### src/rtl/conv_frame_writer_if.sv
// rtl/conv_frame_writer_if.sv - frame-buffer write port (req/ack) between writer and SDRAM controller
interface conv_frame_writer_if #(
    parameter int DATA_W = 12,
    parameter int ADDR_W = 21
);
    logic              wr_req;
    logic [ADDR_W-1:0] wr_addr;
    logic [DATA_W-1:0] wr_data;
    logic              wr_ack;

    modport master (output wr_req, output wr_addr, output wr_data, input wr_ack);
    modport slave  (input wr_req, input wr_addr, input wr_data, output wr_ack);
endinterface

### src/rtl/conv_frame_writer.sv
// rtl/conv_frame_writer.sv - raster pixel position tracking, FIFO buffering and frame-buffer write drain
module conv_frame_writer #(
    parameter int WIDTH      = 1280,
    parameter int HEIGHT     = 960,
    parameter int DATA_W     = 12,
    parameter int ADDR_W     = 21,
    parameter int FIFO_DEPTH = 16
) (
    input  logic                  clk,
    input  logic                  rst_n,
    input  logic                  frame_start,
    input  logic [DATA_W-1:0]     pix_in,
    input  logic                  pix_valid,
    conv_frame_writer_if.master   wr,
    output logic                  frame_done,
    output logic                  overflow,
    output logic                  busy
);
    localparam int COL_W   = $clog2(WIDTH);
    localparam int ROW_W   = $clog2(HEIGHT);
    localparam int PTR_W   = $clog2(FIFO_DEPTH);
    localparam int CNT_W   = PTR_W + 1;
    localparam int ENTRY_W = 1 + ADDR_W + DATA_W;

    localparam logic [COL_W-1:0]  COL_LAST  = COL_W'(WIDTH - 1);
    localparam logic [ROW_W-1:0]  ROW_LAST  = ROW_W'(HEIGHT - 1);
    localparam logic [ADDR_W-1:0] ADDR_LAST = ADDR_W'(WIDTH * HEIGHT - 1);
    localparam logic [CNT_W-1:0]  CNT_FULL  = CNT_W'(FIFO_DEPTH);

    typedef enum logic {S_IDLE, S_REQ} state_t;

    logic [COL_W-1:0]  col;
    logic [ROW_W-1:0]  row;
    logic [ADDR_W-1:0] addr;

    logic [COL_W-1:0]  cur_col;
    logic [ROW_W-1:0]  cur_row;
    logic [ADDR_W-1:0] cur_addr;
    logic              cur_last;

    logic [ENTRY_W-1:0] mem [FIFO_DEPTH];
    logic [PTR_W-1:0]   wr_ptr;
    logic [PTR_W-1:0]   rd_ptr;
    logic [CNT_W-1:0]   count;
    logic               full;
    logic               empty;
    logic               push;
    logic               pop;

    logic              head_last;
    logic [ADDR_W-1:0] head_addr;
    logic [DATA_W-1:0] head_data;

    state_t            state;
    logic              req_q;
    logic [ADDR_W-1:0] addr_q;
    logic [DATA_W-1:0] data_q;
    logic              last_q;

    // A pixel arriving with frame_start is the first pixel of the new frame.
    assign cur_col  = frame_start ? '0 : col;
    assign cur_row  = frame_start ? '0 : row;
    assign cur_addr = frame_start ? '0 : addr;
    assign cur_last = (cur_col == COL_LAST) && (cur_row == ROW_LAST);

    assign full  = (count == CNT_FULL);
    assign empty = (count == '0);
    assign push  = pix_valid && !full;
    assign pop   = !empty && ((state == S_IDLE) || (state == S_REQ && wr.wr_ack));

    assign {head_last, head_addr, head_data} = mem[rd_ptr];

    // Position advances on dropped pixels too, so later pixels keep their geometry.
    always_ff @(posedge clk or negedge rst_n) begin
        if (!rst_n) begin
            col  <= '0;
            row  <= '0;
            addr <= '0;
        end else if (pix_valid) begin
            col  <= (cur_col == COL_LAST) ? '0 : cur_col + 1'b1;
            if (cur_col == COL_LAST)
                row <= (cur_row == ROW_LAST) ? '0 : cur_row + 1'b1;
            else
                row <= cur_row;
            addr <= (cur_addr == ADDR_LAST) ? '0 : cur_addr + 1'b1;
        end else if (frame_start) begin
            col  <= '0;
            row  <= '0;
            addr <= '0;
        end
    end

    always_ff @(posedge clk or negedge rst_n) begin
        if (!rst_n)
            overflow <= 1'b0;
        else if (pix_valid && full)
            overflow <= 1'b1;
        else if (frame_start)
            overflow <= 1'b0;
    end

    always_ff @(posedge clk) begin
        if (push)
            mem[wr_ptr] <= {cur_last, cur_addr, pix_in};
    end

    always_ff @(posedge clk or negedge rst_n) begin
        if (!rst_n) begin
            wr_ptr <= '0;
            rd_ptr <= '0;
            count  <= '0;
        end else begin
            if (push)
                wr_ptr <= wr_ptr + 1'b1;
            if (pop)
                rd_ptr <= rd_ptr + 1'b1;
            case ({push, pop})
                2'b10:   count <= count + 1'b1;
                2'b01:   count <= count - 1'b1;
                default: count <= count;
            endcase
        end
    end

    // Drain FSM: the head entry is moved into the output registers and held until acked.
    always_ff @(posedge clk or negedge rst_n) begin
        if (!rst_n) begin
            state      <= S_IDLE;
            req_q      <= 1'b0;
            addr_q     <= '0;
            data_q     <= '0;
            last_q     <= 1'b0;
            frame_done <= 1'b0;
        end else begin
            frame_done <= 1'b0;
            case (state)
                S_IDLE: begin
                    if (!empty) begin
                        req_q  <= 1'b1;
                        addr_q <= head_addr;
                        data_q <= head_data;
                        last_q <= head_last;
                        state  <= S_REQ;
                    end
                end
                S_REQ: begin
                    if (wr.wr_ack) begin
                        frame_done <= last_q;
                        if (!empty) begin
                            addr_q <= head_addr;
                            data_q <= head_data;
                            last_q <= head_last;
                        end else begin
                            req_q <= 1'b0;
                            state <= S_IDLE;
                        end
                    end
                end
                default: state <= S_IDLE;
            endcase
        end
    end

    assign wr.wr_req  = req_q;
    assign wr.wr_addr = addr_q;
    assign wr.wr_data = data_q;
    assign busy       = !empty || req_q;
endmodule

### src/flat_wrapper.sv
// flat-port wrapper written by rule: the top's interface ports become plain ports
module conv_frame_writer_flat 
#(
    parameter int WIDTH      = 1280,
    parameter int HEIGHT     = 960,
    parameter int DATA_W     = 12,
    parameter int ADDR_W     = 21,
    parameter int FIFO_DEPTH = 16
)
  (clk, rst_n, frame_start, pix_in, pix_valid, frame_done, overflow, busy, wr_wr_req, wr_wr_addr, wr_wr_data, wr_wr_ack);
  conv_frame_writer_if #(.DATA_W(DATA_W), .ADDR_W(ADDR_W)) wr_i ();
  input  logic clk;
  input  logic rst_n;
  input  logic frame_start;
  input  logic [DATA_W-1:0] pix_in;
  input  logic pix_valid;
  output logic frame_done;
  output logic overflow;
  output logic busy;
  output wire logic [$bits(wr_i.wr_req)-1:0] wr_wr_req;
  output wire logic [$bits(wr_i.wr_addr)-1:0] wr_wr_addr;
  output wire logic [$bits(wr_i.wr_data)-1:0] wr_wr_data;
  input wire logic [$bits(wr_i.wr_ack)-1:0] wr_wr_ack;
  assign wr_wr_req = wr_i.wr_req;
  assign wr_wr_addr = wr_i.wr_addr;
  assign wr_wr_data = wr_i.wr_data;
  assign wr_i.wr_ack = wr_wr_ack;
  conv_frame_writer #(.WIDTH(WIDTH), .HEIGHT(HEIGHT), .DATA_W(DATA_W), .ADDR_W(ADDR_W), .FIFO_DEPTH(FIFO_DEPTH)) u_core (.clk(clk), .rst_n(rst_n), .frame_start(frame_start), .pix_in(pix_in), .pix_valid(pix_valid), .wr(wr_i), .frame_done(frame_done), .overflow(overflow), .busy(busy));
endmodule
### config.mk
export PLATFORM = asap7
export DESIGN_NAME = conv_frame_writer_flat
export DESIGN_NICKNAME = d
export VERILOG_FILES = /design/src/rtl/conv_frame_writer_if.sv /design/src/rtl/conv_frame_writer.sv /design/src/flat_wrapper.sv
export SDC_FILE = /design/constraint.sdc
export NUM_CORES = 1
export LEC_CHECK = 0
export ABC_AREA = 0
export BUFFER_PORTS_ARGS = -buffer_cell BUFx2_ASAP7_75t_R
export CAP_MARGIN = 20
export CORE_AREA = 1.5 1.5 27.5 27.7
export CORNER = TC
export DETAILED_ROUTE_END_ITERATION = 8
export DIE_AREA = 0 0 29 29.2
export MAX_ROUTING_LAYER = M5
export PLACE_DENSITY = 0.9
export SYNTH_ARGS = -nofsm -noshare
export SYNTH_HDL_FRONTEND = slang
export SYNTH_SLANG_ARGS = --single-unit
export TNS_END_PERCENT = 10
### constraint.sdc
# times in ps, capacitances in fF
create_clock -name clk -period 528 [get_ports clk]
set_clock_uncertainty 20 [all_clocks]
set_input_delay 105.6 -clock clk [delete_from_list [all_inputs] [get_ports clk]]
set_output_delay 105.6 -clock clk [all_outputs]
set_load 5 [all_outputs]
* Word level (Yosys, flattened, before mapping)
Memory sizes are Yosys's and may differ from the RTL's.
Index checks and enable logic that the tools add are counted.
Widths: inputs -> output; s select.
** Word-level totals
- Bits in registers :: 93
- Memory bits (writable) :: 544
- Output and inout port bits :: 37
- Word-level logic and storage cells :: 77
- Memories :: 1
** Memory list
- u_core.mem :: words 16, width 34, rd ports 1, clocked after memory_dff 0, wr ports 1, line conv_frame_writer.sv:41 : logic [ENTRY_W-1:0] mem [FIFO_DEPTH];
** Cells by class
- $add $sub $neg :: 7
- Eq/ne operators :: 9
- Muxes and demuxes :: 33
- Bitwise logic cells :: 1
- Reduce and logical (&&, ||, !) cells :: 13
** Operator list (number)
- $mux 21 :: 5
- $pmux 21 s2 :: 1
- $mux 10 :: 4
- $mux 11 :: 3
- $mux 12 :: 2
- $pmux 12 s2 :: 1
- $add 21x1->21 const B :: 1
- $eq 21x21->1 const B :: 1
- $mux 1 :: 13
- $add 11x1->11 const B :: 1
- $eq 11x11->1 const B :: 1
- $add 10x1->10 const B :: 1
- $eq 10x10->1 const B :: 1
- $pmux 5 s2 :: 1
- $add 4x1->4 const B :: 2
- $pmux 1 s2 :: 3
- $add 5x1->5 const B :: 1
- $eq 5x5->1 const B :: 1
- $logic_and 1x1->1 :: 5
- $logic_not 5->1 :: 1
- $sub 5x1->5 const B :: 1
- $ne 2x2->1 const B :: 2
- $reduce_bool 2->1 :: 2
- $reduce_and 3->1 :: 1
- 6 further kinds :: 8

* Longest topological paths before layout
Gate-level depths: netlist (run 1).
- Depth after elaboration :: 5
- Depth in mapped cells :: 11

* Worst setup path before layout (run 1)
No wires, ideal clock.
- Path type :: register -> register
- Start :: reg u_core.count[2]
- End :: reg u_core.count[3]
- Setup time :: 18.9 ps
- Arrival time :: 393.4 ps
- Path slack :: 95.7 ps
- Stages on the path, launching flop included :: 12
- Clock period less this slack :: 432.3 ps
- Cells stage by stage :: DFFASRHQNx1 AND5x2 NOR2x1 OA21x2 BUFx2 FAx1 INVx1 FAx1 OR3x1 OA211x2 AO21x1 XOR2x2
** On the way
- Word-level cells in the longest chain between the ends :: 5
- Elaborated cells on any way between the ends :: 12
** Ends and longest elaborated chain
- start: declaration :: line conv_frame_writer.sv:44 : logic [CNT_W-1:0] count;
- start signal: assignment :: line conv_frame_writer.sv:118 : 2'b10: count <= count + 1'b1;
- start signal: assignment :: line conv_frame_writer.sv:119 : 2'b01: count <= count - 1'b1;
- start signal: assignment :: line conv_frame_writer.sv:120 : default: count <= count;
- $eq 5x5->1 / $logic_not 5->1 (equally long branches) :: line conv_frame_writer.sv:66, conv_frame_writer.sv:67
- $logic_not 1->1 (on tied branches) :: line conv_frame_writer.sv:68, conv_frame_writer.sv:69
- $logic_and 1x1->1 (on tied branches) :: line conv_frame_writer.sv:68, conv_frame_writer.sv:69
- $eq 2x1->1 / $eq 2x2->1 (equally long branches) :: line conv_frame_writer.sv:117 : case ({push, pop})
- $pmux 5 s2 / $reduce_bool 2->1 (equally long branches)
Several ways; a longest one is shown, not always the timed one.
A chain may end at the register's enable or synchronous reset.

* Worst setup path in the final report (run 1)
- Start :: reg u_core.rd_ptr[1]
- End :: reg u_core.addr_q[15], in the netlist u_core.wr.wr_addr[15]
** On the way
- Word-level cells in the longest chain between the ends :: 4
** Ends and longest elaborated chain
- start: declaration :: line conv_frame_writer.sv:43 : logic [PTR_W-1:0] rd_ptr;
- start signal: assignment :: line conv_frame_writer.sv:116 : rd_ptr <= rd_ptr + 1'b1;
- $mem_v2 16x34 *
- $mux 21 * :: line conv_frame_writer.sv:138, conv_frame_writer.sv:149
- $mux 21 :: line conv_frame_writer.sv:147 : if (wr.wr_ack) begin
- $pmux 21 s2 * :: line conv_frame_writer.sv:136 : case (state)
- end signal: assignment :: line conv_frame_writer.sv:140 : addr_q <= head_addr;
- end signal: assignment :: line conv_frame_writer.sv:150 : addr_q <= head_addr;
- end: declaration :: line conv_frame_writer.sv:56 : logic [ADDR_W-1:0] addr_q;
Mark *: on every way between the ends. The rest lies on a longest branch, timed or not. The select of a mux whose other input is x is not followed.

==> results of run 1 <==
-- sequential cells by signal (all words and copies together), names as in the netlist, 4 cells and up --
signal             cells
u_core.mem           544
u_core.row            10
u_core.rd_ptr          4
u_core.wr.wr_data     12
u_core.wr.wr_addr     21
u_core.addr           21
u_core.col            11
u_core.wr_ptr          4
u_core.count           5
-- critical path, cell delays in order, from the launching register on --
cell and delay, ps:
DFFASRHQNx1 81, BUFx24 47, BUFx24 51, BUFx24 48
NAND2x1 44, AO33x2 37, OA211x2 26, AO221x1 22
-- cell type report --
class | count | share of cell area, %
sequential | 637 | 44.3
tie | 93 | 0.929
clock buffer | 49 | 3.09
multi-input combinational | 2051 | 44.9
clock inverter | 13 | 0.356
tap | 241 | 1.61
inverter | 203 | 2.04
timing repair buffer | 114 | 2.76
-- logic make-up after synthesis --
logic type,synth area share [%]
flip-flops,46.1
AND/OR/NAND/NOR,24.7
other,0.0104
adder cells (fa/ha/maj),0.0970
AO/OA/AOI/OAI,20.6
buffers and inverters,7.13
XOR/XNOR,1.38
-- per-stage QoR --
| step | setup WS (ps) | hold slack (ps) | power [W] | instance area, sq um | utilization, % |
|---|---|---|---|---|---|
| after CTS | 84.6 | 8.26 | 0.00682 | 437 | 64.9 |
| final | 40.0 | 12.5 | 0.00687 | 438 | 65.0 |
| after global placement | 73.5 | 33.7 | 0.00572 | 422 | 62.7 |
| after detailed placement | 70.7 | 35.1 | 0.00580 | 422 | 62.7 |
| after global routing | 68.1 | 8.81 | 0.00704 | 438 | 65.0 |
| after floorplan | 95.7 | 32.2 | 0.00546 | 425 | - |
-- routing by layer --
layer | track usage [%] | routed length, um | vias to the layer above | part of all wire (%)
M1 | - | - | 10400 | -
M2 | 29.9 | 2980 | 15400 | 33
M3 | 26.0 | 4510 | 2294 | 50
M4 | 2.44 | 1340 | 155 | 15
M5 | 1.42 | 137 | 0 | 1.5
M6 | - | 0 | 0 | 0
M7 | - | 0 | - | 0
-- power by group through the flow --
stage | sequential, W | combinational [W] | clock (W)
after floorplan | 0.00304 | 0.00243 | 0
after global placement | 0.00308 | 0.00264 | 0
after detailed placement | 0.00310 | 0.00270 | 0
after CTS | 0.00306 | 0.00271 | 0.00105
after global routing | 0.00309 | 0.00286 | 0.00109
final | 0.00306 | 0.00276 | 0.00106
-- Yosys cell counts --
library cell,n,share of area (%)
AND2x2,54,1.1
AND3x1,35,0.73
AND4x1,13,0.32
AND4x2,1,0.028
AND5x2,4,0.28
AO21x1,513,11
AO221x1,34,1.2
AO22x1,1,0.031
AO32x1,1,0.028
AO33x2,68,2.4
AOI211x1,1,0.042
AOI21x1,4,0.11
BUFx2,229,4.0
BUFx3,39,0.81
BUFx4f,6,0.17
BUFx6f,2,0.069
DFFASRHQNx1,93,8.4
DFFHQNx1,544,38
FAx1,2,0.097
INVx1,202,2.1
INVx2,1,0.014
NAND2x1,457,9.5
NOR2x1,496,10
OA211x2,174,4.8
OA21x2,48,1.2
OAI21x1,5,0.14
OAI22x1,1,0.035
OR2x2,14,0.29
OR3x1,25,0.52
OR4x1,47,1.1
OR5x1,17,0.47
TIEHIx1,1,0.010
XNOR2x1,3,0.12
XNOR2x2,25,0.95
XOR2x2,8,0.31
-- final timing paths --
| check | end | slack (ps) |
|---|---|---|
| setup reg to reg | u_core.wr.wr_addr[15] | 40 |
| max in group asynchronous | u_core.wr.wr_addr[7] | 341 |
| hold reg to reg | u_core.mem[13][33] | 36 |
| setup / recovery | u_core.wr.wr_addr[15] | 40 |
| min in group asynchronous | u_core.overflow | 17 |
| hold / removal | u_core.frame_done | 12 |
==> results.md, run 1 <==
- Status: completed
- Post-CTS setup buffer count: 0
- Finish-stage setup viols: 0
- Leading cell type in the layout, fill and taps excluded: DFFHQNx1
- Die Ht: 29.2 um
- Sw frac: 34.7%
- Max clock buf depth: 3
- Worst hold start: wr_wr_ack
- Die area: 847 sq um
- Setup crit end kind: flip-flop
- Global-route wire length before repair: 13700 um
- Worst r2r src: u_core.rd_ptr[1]
- Post-route insts no fill: 3401
- Most frequent cells in the layout: DFFHQNx1 (544), AO21x1 (513), NOR2x1 (496)
- Hold WC Path Type: input pin to flip-flop
- RSZ-0062 raised after global routing: false
- R2R cell count: 7
- Sw Pwr: 0.00239 W
- Clock latency at the later pin of the worst-skew pair: 96 ps
- Vias per cell: 8.32
- Initial DRC Count: 907
- CTS tree: built
- Synth warn: 1
- Cell internal pwr: 0.00449 W
- Multi-input combinational cell area: 197 sq um
- Leak pwr: 350 nW
- Routed Antenna Nets: 0
- Number of synthesized register bits: 637
- Final Max Slew Viols: 0
- Total Wirelength: 8960 um
- Seq pwr share: 44.5%
- IO Pins: 54
- Worst setup SP type: flip-flop
- Hold path depth: 2
- Number of global-route vias before repair: 25700
- Placed cells: 3337
- Post-layout min period: 488 ps
- Slew @ Worst Pin: 223 ps
- Grt total ovfl: 0
- Crit Path Class: flip-flop to flip-flop
- Largest net degree at the start of global routing: 272
- Worst path arrival time: 538 ps
- H-tree Lvls: 2
- CTS buffer count: 34
- I/O Buffers: 53
- Share of the yosys chip area belonging to registers: 46.1%
- Pwr dens: 15700 nW/um^2
- CTS Root Buffer Type: BUFx8
- Gr usage total: 16.0%
- CP max FO: 98
- Final hold viol count: 0
- Rows: 96
- Initial Util: 62.5%
- GP Congestion: 0.628
- Crit path launch: u_core.rd_ptr[1]
- Area Overhead vs Synth: 4.08%
- Clock slew at reported path FFs: 18 ps
- DRC violations left: 0
- Tcrit/Tclk final: 92.4%
- Post-DP HPWL: 5300 um
- Fmax: 2050 MHz
- Hold-fix buffers, CTS: 0
- Max-Cap Viols: 0
- Layout cell share with drive strength beyond 1: 18.2%
- Number of vias in the routed layout: 28300
- Setup TNS: 0 ps
- Synthesized area: 421 sq um
- Cell variety after synth: 35
- Fillers: 3053
- Chip width: 29 um
- Synth Instances: 3168
- Number of diodes: 0
- Placeable Area: 673 sq um
- Post-DR wirelength/cell: 2.64 um
- Rel. slew slack: 30.3%
- Nets: 3153
- Clock network power share: 15.4%
- Logic pwr share: 40.1%
- # resized after CTS: 0
- CP required: 578 ps
- Synth Area per Inst: 0.133 sq um
- Max VDD drop: 7.94 mV
- Clk sinks: 637
- Pre-antenna DRT Iters: 6
- FF+latch area: 194 sq um
No activity file was read; power rests on OpenSTA's default activity.
==> inputs of run 2 (changes only) <==
CORE_AREA = 1.5 1.5 37.9 38.1   (was 1.5 1.5 27.5 27.7)
DIE_AREA = 0 0 39.4 39.6   (was 0 0 29 29.2)
PLACE_DENSITY = 0.45   (was 0.9)
==> run 2 against run 1 <==
Against the previous run:
- hold slack gained 0.84 ps
- via count fell by 3.0%
- combinational power barely moved
- largest power group unchanged
- largest cell class unchanged
- setup slack improved by 53 ps
- flip-flop and latch count stayed put
==> results.md, run 2 (synthesized netlist as in run 1, its figures left out) <==
- Status: completed
- Vias per cell: 7.81 (-6.1%)
- CTS Root Buffer Type: BUFx8
- Total Wirelength: 10400 um (+17%)
- Setup TNS: 0 ps (unchanged)
- Pre-antenna DRT Iters: 4 (-2)
- Worst path arrival time: 498 ps (-40 ps)
- Area after DPL: 425 sq um (+0.86%)
- Die area: 1560 sq um (+84%)
- IO Pins: 54 (unchanged)
- CP cell instances: AND5x2 -> NOR2x1 -> OA21x2 -> FAx1 -> INVx1 -> FAx1 -> OR3x1 -> OA211x2 -> AO21x1 -> XOR2x2
- CP required: 591 ps (+13 ps)
- Die Ht: 39.6 um (+36%)
- Fillers: 5965 (+95%)
- Clk sinks: 637 (unchanged)
- Multi-input combinational cell area: 197 sq um (unchanged)
- Fmax: 2300 MHz (+12%)
- Biggest register: u_core.mem
- Crit Path Class: flip-flop to flip-flop
- Most frequent cells in the layout: DFFHQNx1 (544), AO21x1 (513), NOR2x1 (496)
- Routed Antenna Nets: 0 (unchanged)
- Placeable Area: 1320 sq um (+97%)
- Chip width: 39.4 um (+36%)
- Layout cell share with drive strength beyond 1: 18.6% (+0.41 points)
- Number of vias in the routed layout: 27400 (-3.0%)
- # resized after CTS: 0 (unchanged)
- Final Util: 33.5% (-32 points)
- Post-DP HPWL: 5930 um (+12%)
- RSZ-0062 raised after global routing: false
- Pwr dens: 15800 nW/um^2 (+0.66%)
- H-tree Lvls: 2 (unchanged)
- Max VDD drop: 8.52 mV (+7.3%)
- Max incr delay on CP: 79 ps (-2 ps)
- FF+latch area: 194 sq um (unchanged)
- Initial DRC Count: 700 (-23%)
- Rel. slew slack: 15.4% (-15 points)
- Most common cell on crit path: FAx1
- Global-route wire length before repair: 15200 um (+11%)
- Setup crit end kind: flip-flop
- Number of global-route vias before repair: 24400 (-5.0%)
- CP max FO: 6 (-94%)
- Number of diodes: 0 (unchanged)
- Most used routing layer: M2
- CTS buffer count: 39 (+15%)
- Leak pwr: 354 nW (+1.3%)
- Largest net degree at the start of global routing: 272 (unchanged)
- Post-layout min period: 435 ps (-53.5 ps)
- Gr usage total: 10.2% (-5.9 points)
- Final hold viol count: 0 (unchanged)
- Max FFs per register: 544 (unchanged)
- Rows: 135 (+41%)
- Clock latency at the later pin of the worst-skew pair: 102 ps (+6 ps)
- Hold-fix buffers, CTS: 2 (+2)
- M4 Use GR: 1.31% (-1.1 points)
- Nets: 3165 (+0.38%)
- M2 Resource Use GR: 19.3% (-11 points)
- Grt total ovfl: 0 (unchanged)
- Initial Util: 31.8% (-31 points)
- Clock slew at reported path FFs: 17 ps (about the same)
- Hold WC Path Type: input pin to async pin
- Area Overhead vs Synth: 5.34%
- CTS tree: built
- Max clock buf depth: 3 (unchanged)
- Design Area, Final: 443 sq um (+1.2%)
- Total chip power: 0.00700 W (+1.9%)
- Slowest CP cell: DFFASRHQNx1
- I/O Buffers: 53 (unchanged)
- DRC violations left: 0 (unchanged)
- M3 Usage GRT: 16.1% (-10 points)
- Post-DR wirelength/cell: 2.97 um (+13%)
- Max-Cap Viols: 0 (unchanged)
- Slew @ Worst Pin: 271 ps (+47.7 ps)
- R2R cell count: 10 (+3)
- Final Max Slew Viols: 0 (unchanged)
- Post-CTS setup buffer count: 0 (unchanged)
- Post-route insts no fill: 3514 (+3.3%)
- Tcrit/Tclk final: 82.3% (-10 points)
- GP Congestion: 0.578 (-7.9%)
- Placed cells: 3441 (+3.1%)
- Worst setup SP type: flip-flop
- Leading cell type in the layout, fill and taps excluded: DFFHQNx1
- Finish-stage setup viols: 0 (unchanged)
run 2: layer usage:
metal	part of all wire, %	routed length [um]
M3	48	5050
M4	6.1	641
M5	1.6	165
M2	44	4580
M7	0	0
M6	0	0
run 2: final timing paths:
check	start	end	slack (ps)
min reg2reg	u_core.mem[13][33]	u_core.mem[13][33]	34
max in group asynchronous	rst_n	u_core.row[4]	369
min in group clk	wr_wr_ack	u_core.frame_done	27
max reg2reg	u_core.count[2]	u_core.count[3]	93
min	rst_n	u_core.wr.wr_data[1]	13
max	u_core.count[2]	u_core.count[3]	93
run 2: report_power, final:
part / total [W] / internal (W) / switching (W) / leakage [nW]
Combinational: 0.00276 / 0.00139 / 0.00137 / 189
Sequential: 0.00305 / 0.00254 / 0.000503 / 139
Clock: 0.00120 / 0.000657 / 0.000543 / 26.6
run 2: critical path: cells and delay by family, from the launching register on:
| family | cells | cell delay, ps |
|---|---|---|
| AOI/OAI and AO/OA | 3 | 96 |
| DFF | 1 | 79 |
| buffers and inverters | 1 | 24 |
| xor gates and xnor gates | 1 | 33 |
| and+or+nand+nor | 3 | 102 |
| adders and majority gates | 2 | 63 |
run 2: layout make-up:
| class | count | share of cell area (%) |
|---|---|---|
| clock inverter | 12 | 0.299 |
| clock buffer | 59 | 3.65 |
| tap | 338 | 2.22 |
| inverter | 203 | 2.02 |
| timing repair buffer | 121 | 2.74 |
| multi-input combinational | 2051 | 44.4 |
| sequential | 637 | 43.8 |
| tie | 93 | 0.918 |
run 2: metrics by stage:
stage / hold WS, ps / worst slack [ps]
floorplan: 32.2 / 95.7
global placement: 33.5 / 70.7
detailed placement: 34.5 / 76.1
CTS: 5.40 / 91.5
global route: 7.94 / 76.7
finish: 13.3 / 93.4
==> inputs of run 3 (changes only) <==
ABC_AREA = 1   (was 0)
CORE_AREA = 1.5 1.5 38.9 39.1   (was 1.5 1.5 37.9 38.1)
DIE_AREA = 0 0 40.4 40.6   (was 0 0 39.4 39.6)
PLACE_DENSITY = 0.47   (was 0.45)
clock period = 350 ps   (was 528 ps; I/O delays follow)
==> run 3 against run 2 <==
Against the previous run:
- the flow now finishes with violations (setup timing)
- largest cell class unchanged
- first-iteration DRC count decreased by 24%
- setup slack worse by 120 ps
- fmax grew 14%
- critical endpoint is now u_core.mem[14][6]
- routed wire length is 26% higher
- synthesized cell count is 6.4% higher
- total power is 68% higher
==> results.md, run 3 <==
- Clock latency at the later pin of the worst-skew pair: 100 ps (-2 ps)
- Final hold viol count: 0 (unchanged)
- Finish-stage setup viols: 418 (+418)
- Chip width: 40.4 um (+2.5%)
- Routed length on M4: 780 um (+22%)
- Total Wirelength: 13100 um (+26%)
- Number of diodes: 0 (unchanged)
- R2R cell count: 12 (+2)
- GP Congestion: 0.605 (+4.7%)
- Slowest CP cell: DFFASRHQNx1
- Async SR Flop Fraction: 14.6% (unchanged)
- FF-to-FF End: u_core.mem[14][6]
- Number of synthesized register bits: 637 (unchanged)
- Most frequent cells in the layout: AO21x1 (829), DFFHQNx1 (544), OAI21x1 (305)
- Area Overhead vs Synth: 13.7%
- Cell internal pwr: 0.00746 W (+62%)
- Crit Path Class: flip-flop to flip-flop
- IO Pins: 54 (unchanged)
- Rel. slew slack: 44.6% (+29 points)
- Primary FF master, synth: DFFHQNx1
- Wl on M2: 6010 um (+31%)
- Family with the most delay on the worst path: buffers and inverters
- Largest net degree at the start of global routing: 76 (-72%)
- Worst r2r src: u_core.count[3]
- Leak pwr: 452 nW (+27%)
- Die Ht: 40.6 um (+2.5%)
- Logic pwr share: 48.1% (+8.7 points)
- Hold path depth: 3
- Die area: 1640 sq um (+5.1%)
- Hold WC Path Type: input pin to flip-flop
- Slew @ Worst Pin: 177 ps (-93.3 ps)
- Most frequent cell after synthesis: AO21x1
- Placeable Area: 1390 sq um (+5.1%)
- Worst hold start: frame_start
- CP cell instances: AND2x4 -> AND3x4 -> AOI21x1 -> BUFx6f -> BUFx6f -> AND2x4 -> NAND2x2 -> BUFx6f -> BUFx6f -> BUFx12f -> NAND2x1 -> OA21x2
- Crit path launch: u_core.count[3]
- Sw frac: 36.5% (+2.0 points)
- Max-Cap Viols: 0 (unchanged)
- Gr usage total: 11.8% (+1.6 points)
- Pre-antenna DRT Iters: 4 (unchanged)
- Cell variety after synth: 37 (+5.7%)
- Number of vias in the routed layout: 31800 (+16%)
- Post-DR wirelength/cell: 3.28 um (+10%)
- Leading cell type in the layout, fill and taps excluded: AO21x1
- H-tree Lvls: 2 (unchanged)
- Fillers: 6757 (+13%)
- Clock network power share: 15.0% (-2.1 points)
- Pwr dens: 23300 nW/um^2 (+47%)
- Status: complete, but fails checks
- Nets: 3655 (+15%)
- Clk sinks: 637 (unchanged)
- Synth Instances: 3370 (+6.4%)
- Synth top area share: 35.7% (-2.0 points)
- Initial DRC Count: 534 (-24%)
- I/O Buffers: 53 (unchanged)
- Grt total ovfl: 0 (unchanged)
- Max incr delay on CP: 65 ps (-14 ps)
- Max VDD drop: 6.39 mV (-25%)
- M3 WL: 6190 um (+22%)
- CP required: 412 ps (-179 ps)
- Max clock buf depth: 3 (unchanged)
- CP max FO: 7 (+1)
- Critical Path Stages: 12 (+2)
- Layout cell share with drive strength beyond 1: 24.3% (+5.8 points)
- Number of global-route vias before repair: 27200 (+11%)
- Most common cell on crit path: BUFx6f
- Seq pwr share: 36.8% (-6.7 points)
- Post-layout min period: 382 ps (-53.0 ps)
- Routed Antenna Nets: 0 (unchanged)
- Final Max Slew Viols: 0 (unchanged)
- Biggest register: u_core.mem
- Number of buffers and inverters on the critical path: 5 (+4)
- Clock slew at reported path FFs: 17 ps (about the same)
- Worst Setup Slack, final: -31.5 ps (-125 ps)
- Global-route wire length before repair: 18100 um (+19%)
- CTS tree: built
- CTS buffer count: 38 (-2.6%)
- Violated checks: setup timing
- Top routing layer used: M5
- Max FFs per register: 544 (unchanged)
- DRC violations left: 0 (unchanged)
- Sw Pwr: 0.00429 W (+78%)
- Vias per cell: 7.92 (+1.4%)
- FF-to-FF setup slack: -32 ps (-125 ps)
- Hold slack final: 9.37 ps (-3.93 ps)
- Setup crit end kind: flip-flop
- Tcrit/Tclk final: 109% (+27 points)
- Synth warn: 1 (unchanged)
- Rows: 138 (+2.2%)
- Post-DP HPWL: 8010 um (+35%)
- FF+latch area: 194 sq um (unchanged)
- Total chip power: 0.0117 W (+68%)
- Synth area leaders: DFFHQNx1 (36%), AO21x1 (16%), OAI21x1 (8.0%)
- Post-synth top area cell: DFFHQNx1
- Worst setup SP type: flip-flop
- Setup crit end: u_core.mem[14][6]
- CTS Root Buffer Type: BUFx8
- Worst path arrival time: 444 ps (-54 ps)
- RSZ-0062 raised after global routing: true
- Fmax: 2620 MHz (+14%)
- Initial Util: 31.9% (+0.14 points)
- Share of the yosys chip area belonging to registers: 43.7% (-2.4 points)
- Synthesized area: 444 sq um (+5.6%)
- Multi-input combinational cell area: 220 sq um (+12%)
- Synth Area per Inst: 0.132 sq um (-0.75%)
- Commonest cells post-synth: AO21x1 (829), DFFHQNx1 (544), NAND2x1 (321)
-- run 3: stage by stage --
step	cell area [sq um]	utilization [%]	setup WS, ps	TNS, ps	std cells
5_1_grt	505	36.3	-47.1	-7852	4012
3_5_place_dp	469	33.7	-15.8	-1502	3837
4_1_cts	497	35.7	-42.6	-1682	3974
3_3_place_gp	469	33.7	-12.8	-1178	3837
2_1_floorplan	448	-	-45.3	-94.4	3462
6_report	505	36.3	-31.5	-4337	4012
-- run 3: timing repair --
action,4_1_cts,5_1_grt
setup buffers,13,24
hold buffers,32,0
gates cloned,22,15
endpoints found under the setup margin,431,506
resized for setup,115,89
pin swaps,13,17
endpoints found under the hold margin,99,0
-- run 3: cell type report --
class | instances | share of cell area [%]
Inverter | 225 | 2.01
Timing Repair Buffer | 415 | 9.93
Sequential cell | 637 | 38.4
Tie cell | 93 | 0.806
Clock buffer | 60 | 3.11
Clock inverter | 10 | 0.156
Tap cell | 346 | 2.00
Multi-Input combinational cell | 2226 | 43.6
-- run 3: per-layer routing --
metal | GRT usage, % | vias to the layer above
M1 | - | 11700
M2 | 24.2 | 18600
M3 | 17.8 | 1312
M4 | 1.14 | 97
M5 | 1.04 | 0
M6 | - | 0
M7 | - | -
-- run 3: how the worst min path moves through the flow --
stage / to / slack [ps]
after floorplan: u_core.addr[0] / 29
after global placement: u_core.mem[5][29] / 32
after detailed placement: u_core.mem[14][29] / 32
after CTS: u_core.state / 0.3
after global routing: u_core.addr[0] / 2
final: u_core.addr[0] / 9
-- run 3: cell families after synthesis --
| logic type | share of synthesized area [%] |
|---|---|
| DFF | 43.7 |
| xor gates and xnor gates | 1.01 |
| buffers and inverters | 7.51 |
| adders and majority gates | 0.0919 |
| other | 0.00985 |
| and+or+nand+nor | 14.6 |
| AOI/OAI and AO/OA | 33.2 |
-- run 3: worst reg2reg max path, stage by stage, from the launching register on --
cell	delay [ps]
DFFASRHQNx1	65
AND2x4	26
AND3x4	26
AOI21x1	27
BUFx6f	30
BUFx6f	19
AND2x4	22
NAND2x2	14
BUFx6f	25
BUFx6f	32
BUFx12f	17
NAND2x1	18
OA21x2	22
-- run 3: power groups by stage --
stage,Combinational (W),Sequential [W],Clock [W]
floorplan,0.00455,0.00430,0
global placement,0.00540,0.00440,0
detailed placement,0.00541,0.00439,0
CTS,0.00557,0.00433,0.00178
global route,0.00591,0.00438,0.00184
finish,0.00565,0.00433,0.00176
